### src/rtl/gb_alu_pkg.sv
// rtl/gb_alu_pkg.sv - shared opcodes, flag indices, register indices and FSM states for the ALU issue stage
package gb_alu_pkg;

    localparam logic [2:0] ALU_ADD = 3'd0;
    localparam logic [2:0] ALU_ADC = 3'd1;
    localparam logic [2:0] ALU_SUB = 3'd2;
    localparam logic [2:0] ALU_SBC = 3'd3;
    localparam logic [2:0] ALU_AND = 3'd4;
    localparam logic [2:0] ALU_XOR = 3'd5;
    localparam logic [2:0] ALU_OR  = 3'd6;
    localparam logic [2:0] ALU_CP  = 3'd7;

    localparam logic [2:0] EXT_RLC  = 3'd0;
    localparam logic [2:0] EXT_RRC  = 3'd1;
    localparam logic [2:0] EXT_RL   = 3'd2;
    localparam logic [2:0] EXT_RR   = 3'd3;
    localparam logic [2:0] EXT_SLA  = 3'd4;
    localparam logic [2:0] EXT_SRA  = 3'd5;
    localparam logic [2:0] EXT_SWAP = 3'd6;
    localparam logic [2:0] EXT_SRL  = 3'd7;

    localparam logic [2:0] MISC_DAA = 3'd0;
    localparam logic [2:0] MISC_CPL = 3'd1;
    localparam logic [2:0] MISC_SCF = 3'd2;
    localparam logic [2:0] MISC_CCF = 3'd3;

    localparam logic [2:0] BIT_BIT = 3'd1;
    localparam logic [2:0] BIT_RES = 3'd2;
    localparam logic [2:0] BIT_SET = 3'd3;

    localparam int FLAG_Z = 7;
    localparam int FLAG_N = 6;
    localparam int FLAG_H = 5;
    localparam int FLAG_C = 4;

    localparam logic [2:0] REG_A      = 3'd7;
    localparam logic [2:0] REG_HL_IND = 3'd6;

    typedef enum logic [2:0] {
        ST_IDLE     = 3'd0,
        ST_CB_WAIT  = 3'd1,
        ST_IMM_WAIT = 3'd2,
        ST_EXEC     = 3'd3,
        ST_WB       = 3'd4
    } state_t;

endpackage

### src/rtl/alu_decode.sv
// rtl/alu_decode.sv - combinational decode of a primary or CB-prefixed opcode byte into ALU fields
module alu_decode
    import gb_alu_pkg::*;
(
    input  logic [7:0] i_byte,
    input  logic       i_cb,
    output logic [2:0] o_op,
    output logic [2:0] o_src,
    output logic [2:0] o_dest,
    output logic       o_ext,
    output logic       o_misc,
    output logic       o_needs_imm,
    output logic       o_is_cb_prefix,
    output logic       o_writes_reg,
    output logic       o_legal
);

    always_comb begin
        o_op           = 3'd0;
        o_src          = 3'd0;
        o_dest         = 3'd0;
        o_ext          = 1'b0;
        o_misc         = 1'b0;
        o_needs_imm    = 1'b0;
        o_is_cb_prefix = 1'b0;
        o_writes_reg   = 1'b0;
        o_legal        = 1'b0;
        if (i_cb) begin
            o_ext   = 1'b1;
            o_dest  = i_byte[2:0];
            o_legal = (i_byte[2:0] != REG_HL_IND);
            if (i_byte[7:6] == 2'b00) begin
                o_op         = i_byte[5:3];
                o_src        = i_byte[2:0];
                o_writes_reg = 1'b1;
            end else begin
                // BIT/RES/SET: src carries the bit number, not a register
                o_misc       = 1'b1;
                o_op         = {1'b0, i_byte[7:6]};
                o_src        = i_byte[5:3];
                o_writes_reg = ({1'b0, i_byte[7:6]} != BIT_BIT);
            end
        end else if (i_byte[7:6] == 2'b10) begin
            o_op         = i_byte[5:3];
            o_src        = i_byte[2:0];
            o_dest       = REG_A;
            o_legal      = (i_byte[2:0] != REG_HL_IND);
            o_writes_reg = (i_byte[5:3] != ALU_CP);
        end else if (i_byte[7:6] == 2'b11 && i_byte[2:0] == 3'b110) begin
            o_op         = i_byte[5:3];
            o_dest       = REG_A;
            o_needs_imm  = 1'b1;
            o_legal      = 1'b1;
            o_writes_reg = (i_byte[5:3] != ALU_CP);
        end else if (i_byte[7:5] == 3'b001 && i_byte[2:0] == 3'b111) begin
            o_misc       = 1'b1;
            o_op         = {1'b0, i_byte[4:3]};
            o_src        = REG_A;
            o_dest       = REG_A;
            o_legal      = 1'b1;
            o_writes_reg = ({1'b0, i_byte[4:3]} == MISC_DAA) || ({1'b0, i_byte[4:3]} == MISC_CPL);
        end else if (i_byte == 8'hCB) begin
            o_is_cb_prefix = 1'b1;
            o_legal        = 1'b1;
        end
    end

endmodule

### src/rtl/alu_issue.sv
// rtl/alu_issue.sv - issue/writeback stage: fetch handshake, operand read, ALU launch, RF writeback and F register
module alu_issue
    import gb_alu_pkg::*;
(
    input  logic       clk,
    input  logic       rst,
    input  logic       byte_valid,
    input  logic [7:0] byte_data,
    output logic       byte_ready,
    output logic [2:0] rf_addr_a,
    input  logic [7:0] rf_data_a,
    output logic [2:0] rf_addr_b,
    input  logic [7:0] rf_data_b,
    output logic       rf_wr_en,
    output logic [2:0] rf_wr_addr,
    output logic [7:0] rf_wr_data,
    output logic [1:0] t_cycle,
    output logic       alu_begin,
    output logic [2:0] op,
    output logic [2:0] src_addr,
    output logic [2:0] dest_addr,
    output logic [7:0] src_data,
    output logic [7:0] dest_data,
    output logic [7:0] flags_in,
    output logic       ext,
    output logic       misc,
    input  logic [7:0] res,
    input  logic [7:0] flags_res,
    input  logic       wr_en_flags,
    output logic [7:0] flags_q,
    output logic       instr_done,
    output logic       unsupported
);

    state_t     r_state;
    state_t     w_next;
    logic [2:0] r_imm_op;
    logic [2:0] r_op;
    logic [2:0] r_src;
    logic [2:0] r_dest;
    logic [7:0] r_src_data;
    logic [7:0] r_dest_data;
    logic [7:0] r_flags_in;
    logic [7:0] r_flags_q;
    logic       r_ext;
    logic       r_misc;
    logic       r_writes;
    logic       r_alu_begin;

    logic [2:0] w_op;
    logic [2:0] w_src;
    logic [2:0] w_dest;
    logic       w_ext;
    logic       w_misc;
    logic       w_needs_imm;
    logic       w_is_cb;
    logic       w_writes;
    logic       w_legal;

    logic       w_ready;
    logic [1:0] w_tcycle;
    logic       w_unsup;
    logic       w_load_dec;
    logic       w_load_imm;
    logic       w_save_imm;
    logic       w_done;
    logic       w_unused;

    alu_decode u_decode (
        .i_byte         (byte_data),
        .i_cb           (r_state == ST_CB_WAIT),
        .o_op           (w_op),
        .o_src          (w_src),
        .o_dest         (w_dest),
        .o_ext          (w_ext),
        .o_misc         (w_misc),
        .o_needs_imm    (w_needs_imm),
        .o_is_cb_prefix (w_is_cb),
        .o_writes_reg   (w_writes),
        .o_legal        (w_legal)
    );

    always_comb begin
        w_next     = r_state;
        w_ready    = 1'b0;
        w_tcycle   = 2'd0;
        w_unsup    = 1'b0;
        w_load_dec = 1'b0;
        w_load_imm = 1'b0;
        w_save_imm = 1'b0;
        w_done     = 1'b0;
        case (r_state)
            ST_IDLE: begin
                w_ready = 1'b1;
                if (byte_valid) begin
                    if (!w_legal) begin
                        w_unsup = 1'b1;
                    end else if (w_is_cb) begin
                        w_next = ST_CB_WAIT;
                    end else if (w_needs_imm) begin
                        w_next     = ST_IMM_WAIT;
                        w_save_imm = 1'b1;
                    end else begin
                        w_next     = ST_EXEC;
                        w_load_dec = 1'b1;
                    end
                end
            end
            ST_CB_WAIT: begin
                w_ready = 1'b1;
                if (byte_valid) begin
                    if (!w_legal) begin
                        w_unsup = 1'b1;
                        w_next  = ST_IDLE;
                    end else begin
                        w_next     = ST_EXEC;
                        w_load_dec = 1'b1;
                    end
                end
            end
            ST_IMM_WAIT: begin
                w_ready = 1'b1;
                if (byte_valid) begin
                    w_next     = ST_EXEC;
                    w_load_imm = 1'b1;
                end
            end
            ST_EXEC: begin
                w_tcycle = 2'd1;
                w_next   = ST_WB;
            end
            ST_WB: begin
                w_tcycle = 2'd2;
                if (wr_en_flags) begin
                    w_done = 1'b1;
                    w_next = ST_IDLE;
                end
            end
            default: w_next = ST_IDLE;
        endcase
    end

    always_ff @(posedge clk) begin
        if (rst) begin
            r_state     <= ST_IDLE;
            r_imm_op    <= 3'd0;
            r_op        <= 3'd0;
            r_src       <= 3'd0;
            r_dest      <= 3'd0;
            r_src_data  <= 8'h00;
            r_dest_data <= 8'h00;
            r_flags_in  <= 8'h00;
            r_flags_q   <= 8'h00;
            r_ext       <= 1'b0;
            r_misc      <= 1'b0;
            r_writes    <= 1'b0;
            r_alu_begin <= 1'b0;
        end else begin
            r_state     <= w_next;
            r_alu_begin <= w_load_dec | w_load_imm;
            if (w_save_imm) begin
                r_imm_op <= w_op;
            end
            if (w_load_dec) begin
                r_op        <= w_op;
                r_src       <= w_src;
                r_dest      <= w_dest;
                r_ext       <= w_ext;
                r_misc      <= w_misc;
                r_writes    <= w_writes;
                r_src_data  <= rf_data_a;
                r_dest_data <= rf_data_b;
                r_flags_in  <= r_flags_q;
            end
            if (w_load_imm) begin
                r_op        <= r_imm_op;
                r_src       <= 3'd0;
                r_dest      <= REG_A;
                r_ext       <= 1'b0;
                r_misc      <= 1'b0;
                r_writes    <= (r_imm_op != ALU_CP);
                r_src_data  <= byte_data;
                r_dest_data <= rf_data_b;
                r_flags_in  <= r_flags_q;
            end
            if (w_done) begin
                r_flags_q <= {flags_res[FLAG_Z], flags_res[FLAG_N], flags_res[FLAG_H], flags_res[FLAG_C], 4'b0000};
            end
        end
    end

    // BIT/RES/SET operate on the dest register, so port A follows dest for them
    assign rf_addr_a = (r_state == ST_IMM_WAIT) ? REG_A : ((w_ext && w_misc) ? w_dest : w_src);
    assign rf_addr_b = (r_state == ST_IMM_WAIT) ? REG_A : w_dest;

    assign byte_ready  = w_ready;
    assign t_cycle     = w_tcycle;
    assign rf_wr_en    = w_done && r_writes && !rst;
    assign rf_wr_addr  = rf_wr_en ? r_dest : 3'd0;
    assign rf_wr_data  = rf_wr_en ? res : 8'h00;
    assign instr_done  = w_done && !rst;
    assign unsupported = w_unsup && !rst;

    assign alu_begin = r_alu_begin;
    assign op        = r_op;
    assign src_addr  = r_src;
    assign dest_addr = r_dest;
    assign src_data  = r_src_data;
    assign dest_data = r_dest_data;
    assign flags_in  = r_flags_in;
    assign ext       = r_ext;
    assign misc      = r_misc;
    assign flags_q   = r_flags_q;

    assign w_unused = ^flags_res[3:0];

endmodule

### config.mk
export PLATFORM = ihp-sg13g2
export DESIGN_NAME = alu_issue
export DESIGN_NICKNAME = d
export VERILOG_FILES = /design/src/rtl/gb_alu_pkg.sv /design/src/rtl/alu_decode.sv /design/src/rtl/alu_issue.sv
export SDC_FILE = /design/constraint.sdc
export NUM_CORES = 1
export LEC_CHECK = 0
export ABC_AREA = 1
export BUFFER_PORTS_ARGS = -buffer_cell sg13g2_buf_2
export CELL_PAD_IN_SITES_DETAIL_PLACEMENT = 1
export CELL_PAD_IN_SITES_GLOBAL_PLACEMENT = 1
export CORE_MARGIN = 25
export CORE_UTILIZATION = 38
export DETAILED_ROUTE_END_ITERATION = 8
export PLACE_DENSITY = 0.87
export RECOVER_POWER = 50
export SYNTH_ARGS = -nofsm -noshare
export SYNTH_HDL_FRONTEND = slang
export SYNTH_SLANG_ARGS = --single-unit
### constraint.sdc
create_clock -name clk -period 1.4 [get_ports clk]
set_clock_uncertainty 0.1 [all_clocks]
set_input_delay 0.28 -clock clk [delete_from_list [all_inputs] [get_ports clk]]
set_output_delay 0.28 -clock clk [all_outputs]
set_load 0.1 [all_outputs]
==> metrics.cfg, run 1 <==
[run_status]
outcome = complete, but fails checks
violations = negative setup slack

[grt]
gr-usage-all-layers = 0.09653
grt_start_max_net_pins = 9
antenna_found_initial = 0
grt_pass1_vias = 3771
gr-total-overflow = 0
grt_pass1_wl_um = 29640

[setup_path]
reg2reg_to = dest_data[0]$_SDFFE_PP0P_
timing.rr.start = r_state[1]$_SDFFE_PP0P_
worst_r2r_path_depth = 14
worst_setup_path_end_kind = output port
start_kind = register
cpMaxStageDelayCell = nor4_2
crit_chain = nor2_2 -> nand2_2 -> buf_1 -> inv_2 -> nand2_1 -> a21oi_2 -> nand2_2 -> nor4_2 -> buf_16
crit_top_cell = nand2_2
regToRegSetupSlack_ps = -310
startpoint = r_state[1]$_SDFFE_PP0P_
cpPeakStageDelay_ps = 260
worstPathArrival_ps = 1500
crit_required_ps = 1020
cp-endpoint = unsupported
crit_type = register to output port
worstPathMaxFanout = 5

[synthesis]
synth_area_leader_cell = dfrbpq_1
synth.ff_latch_count = 43
yosysSeqAreaShare = 0.4143
synth_area_um2 = 5084
ys.flop_type = dfrbpq_1
synth_area_leaders = dfrbpq_1, nand2_1, nor2_1, a21oi_1, nand3_1
syn_inst = 395
ys_warn_count = 1
netlist.area_leader.share = 0.4143
synth_cell_type_count = 28
avgSynthCellArea_um2 = 12.87

[drt]
drc = 0
wl_metal3_um = 8476
vias_per_cell = 5.841
ant_nets = 0
routed_wirelength_um = 22010
wl_metal2_um = 11300
wl_per_cell_um = 33.39
first_pass_iters = 5
routed-wl-metal4_um = 2206
first_iter_violations = 288
vias = 3849

[timing]
tns_ps = -16740
holdWs_ps = 117.4
layout_setup_ws_ps = -484.4
final.min_clock_period_ps = 1884
timing.final.hold_violations = 0
rsz0062_at_grt = true
drv_fanout = 0
max_freq_mhz = 530.7
finalSetupViolations = 56
drv_slew = 0
tightest_slew_ps = 456.3
max_slew_margin = 0.8180
fin_crit_sh = 1.346

[finish]
fin_area_um2 = 8410
drive_above_1_share = 0.3429
instances_no_fill = 659
final_common_cell = buf_1
n_antenna_cell = 0
finalNetCount = 698
syn2layout_area_growth_pct = 65.42
final_cell_mix = buf_1, buf_2, nand2_1

[floorplan]
core_um2 = 13060
start_util = 0.3892
fp.dieW_um = 165.7
nWellTaps = 0
io_pins = 111
die_h_um = 165.7
dieArea_um2 = 27440
rows = 30

[worst_hold_path]
hold_path.class = input port to register
min_from = rf_data_b[3]

[clocking]
cts_made_buffers = 9
clock_latency_ps = 260
cts_tree = built
cts_root_buf = buf_4
clock-sinks = 43
cts_buffer_depth = 2
cts.clk_slew.worst_paths_ps = 50
cts_max_level = 3
hold_buffers = 0

[flow_run]
maxCapViolations = 0

[pwr]
clkPwrFrac = 0.081
internal_power_mw = 4.010
p_switching_mw = 3.716
p_per_area_nw_per_um2 = 918.7
switching_share = 0.4810
vdd_drop_max_v = 0.01189
p_comb_frac = 0.621
p_seq_frac = 0.298
p_leak_nw = 282.3

[placed_design]
gp_congestion = 0.5738
dpl_cell_area_um2 = 7669
dp_hpwl_um = 13210
place_inst = 611
io_buffers = 98
pre_cts_slack_ps = -289.1

power by group through the flow:
stage / Combinational [mW] / Sequential, mW / Clock, mW
detailed placement: 4.20 / 2.31 / 0
global placement: 4.07 / 2.30 / 0
floorplan: 1.72 / 3.39 / 0
CTS: 4.42 / 2.29 / 0.601
finish: 4.80 / 2.30 / 0.626
global route: 5.05 / 2.33 / 0.678
worst max-delay path, delay by kind of cell, from the launching register on:
kind / cells / cell delay [ps]
AND/OR/NAND/NOR: 5 / 610
buffers and inverters: 3 / 330
flip-flops: 1 / 200
AO/OA/AOI/OAI: 1 / 110
sequential cells by signal (all words and copies together) (netlist names):
| signal | cells |
|---|---|
| alu_begin | 1 |
| dest_addr | 3 |
| dest_data | 8 |
| ext | 1 |
| flags_in | 4 |
| flags_q | 4 |
| misc | 1 |
| op | 3 |
| r_imm_op | 3 |
| r_state | 3 |
| r_writes | 1 |
| src_addr | 3 |
| src_data | 8 |
metrics by stage:
| stage | power, mW | utilization |
|---|---|---|
| after floorplan | 5.117 | - |
| after global placement | 6.366 | 0.5871 |
| after detailed placement | 6.513 | 0.5871 |
| after CTS | 7.309 | 0.6268 |
| after global routing | 8.052 | 0.6438 |
| final | 7.726 | 0.6438 |
what timing repair did:
action,CTS,global route
setup endpoints to repair,53,65
setup buffers,29,30
pin swaps,22,20
resized for setup,32,33
worst min-delay path by stage:
stage | endpoint | slack (ps) | cells after the start
4_1_cts | dest_data[3]$_SDFFE_PP0P_ | 110 | 3
3_5_place_dp | src_addr[1]$_SDFFE_PP0P_ | 180 | 2
5_1_grt | dest_data[3]$_SDFFE_PP0P_ | 90 | 3
6_report | dest_data[3]$_SDFFE_PP0P_ | 120 | 3
3_3_place_gp | src_addr[1]$_SDFFE_PP0P_ | 180 | 2
2_1_floorplan | r_state[1]$_SDFFE_PP0P_ | 190 | 2
metal layers:
layer   up-vias  global-route usage  part of all wire
Metal2     1877              0.2607              0.51
Metal1     1730                   -                 -
Metal5        -                   0            0.0012
Metal4        6             0.01010              0.10
Metal3      236              0.1315              0.39
synth_stat cells, types with 2 or more instances:
| library cell | number |
|---|---|
| buf_16 | 2 |
| nor2b_1 | 13 |
| nand2_1 | 76 |
| nor2_1 | 52 |
| buf_4 | 3 |
| nor2b_2 | 2 |
| buf_1 | 17 |
| inv_1 | 42 |
| o21ai_1 | 24 |
| a21oi_2 | 3 |
| buf_8 | 2 |
| dfrbpq_1 | 43 |
| inv_2 | 9 |
| a21oi_1 | 33 |
| nand3_1 | 31 |
| nand2_2 | 8 |
| nor3_1 | 2 |
| nor2_2 | 22 |
| nor3_2 | 2 |
layout make-up:
cell class / count / area, um2
sequential: 43 / 2112
fill: 952 / 4654
clock buffer: 11 / 145.2
clock inverter: 5 / 27.22
inverter: 52 / 313.9
tie: 51 / 370.1
multi-input combinational: 273 / 2500
timing repair buffer: 224 / 2941
cell families (layout without fill, tap and decap cells):
logic type | Yosys count | in the layout | share of synthesized area
other | 2 | 51 | 0.002855
flip-flops | 43 | 43 | 0.4143
AND/OR/NAND/NOR | 213 | 213 | 0.3508
buffers and inverters | 77 | 292 | 0.1217
AO/OA/AOI/OAI | 60 | 60 | 0.1103
No activity file was read; power rests on OpenSTA's default activity.
==> inputs of run 2 (changes only) <==
Settings changed: CORE_ASPECT_RATIO set to 0.9, CORE_UTILIZATION 38 to 41, CTS_CLUSTER_SIZE set to 8, PLACE_DENSITY 0.87 to 0.93.
Clock period 1.4 ns to 2.27 ns, I/O delays scaled along.
==> metrics.cfg, run 2 (synthesis gave the netlist of run 1 again) <==
[floorplan]
core_um2 = 11900  ; was 13060 um2
dieArea_um2 = 26050  ; was 27440 um2
rows = 27  ; was 30
nWellTaps = 0  ; unchanged
io_pins = 111  ; unchanged
start_util = 0.4271  ; was 0.3892
fp.dieW_um = 167.4  ; was 165.7 um
die_h_um = 155.6  ; was 165.7 um

[finish]
final_common_cell = nand2_1  ; was buf_1
fin_area_um2 = 6374  ; was 8410 um2
n_antenna_cell = 0  ; unchanged
final_cell_mix = nand2_1, buf_1, buf_2  ; was buf_1, buf_2, nand2_1
drive_above_1_share = 0.2348  ; was 0.3429
syn2layout_area_growth_pct = 25.37  ; was 65.42%
finalNetCount = 597  ; was 698

[timing]
rsz0062_at_grt = false  ; was true
tns_ps = 0  ; was -16740 ps
final.min_clock_period_ps = 2104
drv_fanout = 0  ; unchanged
max_freq_mhz = 475.4
fin_crit_sh = 0.9267
holdWs_ps = 191.2  ; was 117.4 ps
max_slew_margin = 0.8154  ; was 0.8180
finalSetupViolations = 0  ; was 56
timing.final.hold_violations = 0  ; unchanged
tightest_slew_ps = 463.0  ; was 456.3 ps
drv_slew = 0  ; unchanged

[clocking]
cts_root_buf = buf_4  ; unchanged
cts_tree = built  ; unchanged
cts_max_level = 3  ; unchanged
cts_made_buffers = 9  ; unchanged
cts_buffer_depth = 2  ; unchanged
cts.clk_slew.worst_paths_ps = 50  ; about the same
clock_latency_ps = 230  ; was 260 ps
clock-sinks = 43  ; unchanged

[setup_path]
worstPathMaxFanout = 7  ; was 5
worstPathArrival_ps = 1550  ; was 1500 ps
crit_type = register to output port  ; unchanged
start_kind = register  ; unchanged
worst_setup_path_end_kind = output port  ; unchanged
crit_required_ps = 1720  ; was 1020 ps

[grt]
gr-total-overflow = 0  ; unchanged
grt_pass1_wl_um = 20600  ; was 29640 um
gr-usage-all-layers = 0.06965  ; was 0.09653
grt_start_max_net_pins = 9  ; unchanged
antenna_found_initial = 0  ; unchanged
grt_pass1_vias = 2907  ; was 3771

[placed_design]
io_buffers = 98  ; unchanged
gp_congestion = 0.6221  ; was 0.5738
dpl_cell_area_um2 = 6247  ; was 7669 um2
dp_hpwl_um = 11440  ; was 13210 um

[pwr]
p_leak_nw = 301.9  ; was 282.3 nW
vdd_drop_max_v = 0.01472  ; was 0.01189 V
p_per_area_nw_per_um2 = 597.7  ; was 918.7 nW/um2

[flow_run]
maxCapViolations = 0  ; unchanged

[drt]
ant_nets = 0  ; unchanged
first_iter_violations = 124  ; was 288
wl_per_cell_um = 24.29  ; was 33.39 um
routed_wirelength_um = 13550  ; was 22010 um
vias = 2825  ; was 3849
drc = 0  ; unchanged
vias_per_cell = 5.063  ; was 5.841
first_pass_iters = 4  ; was 5

[run_status]
outcome = completed  ; was complete, but fails checks

[worst_hold_path]
hold_path.class = register to register  ; was input port to register

==> run 2: per-layer routing <==
metal / share of wire / up-vias / global-route usage / wire length [um]
Metal2: 0.55 / 1265 / 0.1813 / 7493
Metal3: 0.44 / 34 / 0.1065 / 5922
Metal5: 0 / - / 0 / 0
Metal4: 0.010 / 0 / 0 / 138
Metal1: - / 1526 / - / -
==> run 2: critical path: stages, from the launching register on <==
cell,delay [ps]
dfrbpq_1,220
nor2_2,90
nand2_2,130
buf_1,130
nand2_2,40
nor2b_2,40
inv_1,80
nand2_1,150
a21oi_1,150
nand2_1,110
buf_4,170
==> run 2: where the power goes <==
part,internal (mW),switching (mW)
Clock,0.162,0.181
Combinational,0.432,1.62
Sequential,1.34,0.0807
==> run 2: worst paths after layout <==
path | slack [ps] | to | depth (start not counted) | from
worst max-delay path | 170 | rf_addr_b[2] | 10 | r_state[1]$_SDFFE_PP0P_
worst min-delay path | 190 | src_addr[2]$_SDFFE_PP0P_ | 2 | src_addr[2]$_SDFFE_PP0P_
worst max register to register | 480 | src_data[3]$_SDFFE_PP0P_ | 11 | r_state[1]$_SDFFE_PP0P_
worst min register to register | 190 | src_addr[2]$_SDFFE_PP0P_ | 2 | src_addr[2]$_SDFFE_PP0P_
==> run 2: per-stage QoR <==
step	power [mW]	util	instances	setup WS (ps)
3_5_place_dp	3.508	0.5248	540	173.9
4_1_cts	3.856	0.5392	556	96.82
3_3_place_gp	3.460	0.5248	540	210.8
5_1_grt	4.020	0.5354	558	22.73
6_report	3.810	0.5354	558	166.4
2_1_floorplan	3.129	-	444	-350.2
==> run 2: layout make-up <==
| type | instances | area (um2) |
|---|---|---|
| fillers | 972 | 5530 |
| multi-input cells | 273 | 2386 |
| flip-flops and latches | 43 | 2110 |
| repair buffers | 123 | 1029 |
| tie cells | 51 | 370.1 |
| inverters | 52 | 306.6 |
| clock buffers | 11 | 145.2 |
| clock inverters | 5 | 27.22 |
==> run 2: what timing repair did <==
| action | in CTS | in global routing |
|---|---|---|
| hold buffers | 0 | 0 |
| endpoints found under the hold margin | 0 | 0 |
| setup endpoints to repair | 0 | 4 |
| gates resized for setup | 0 | 4 |
| setup buffers | 0 | 2 |
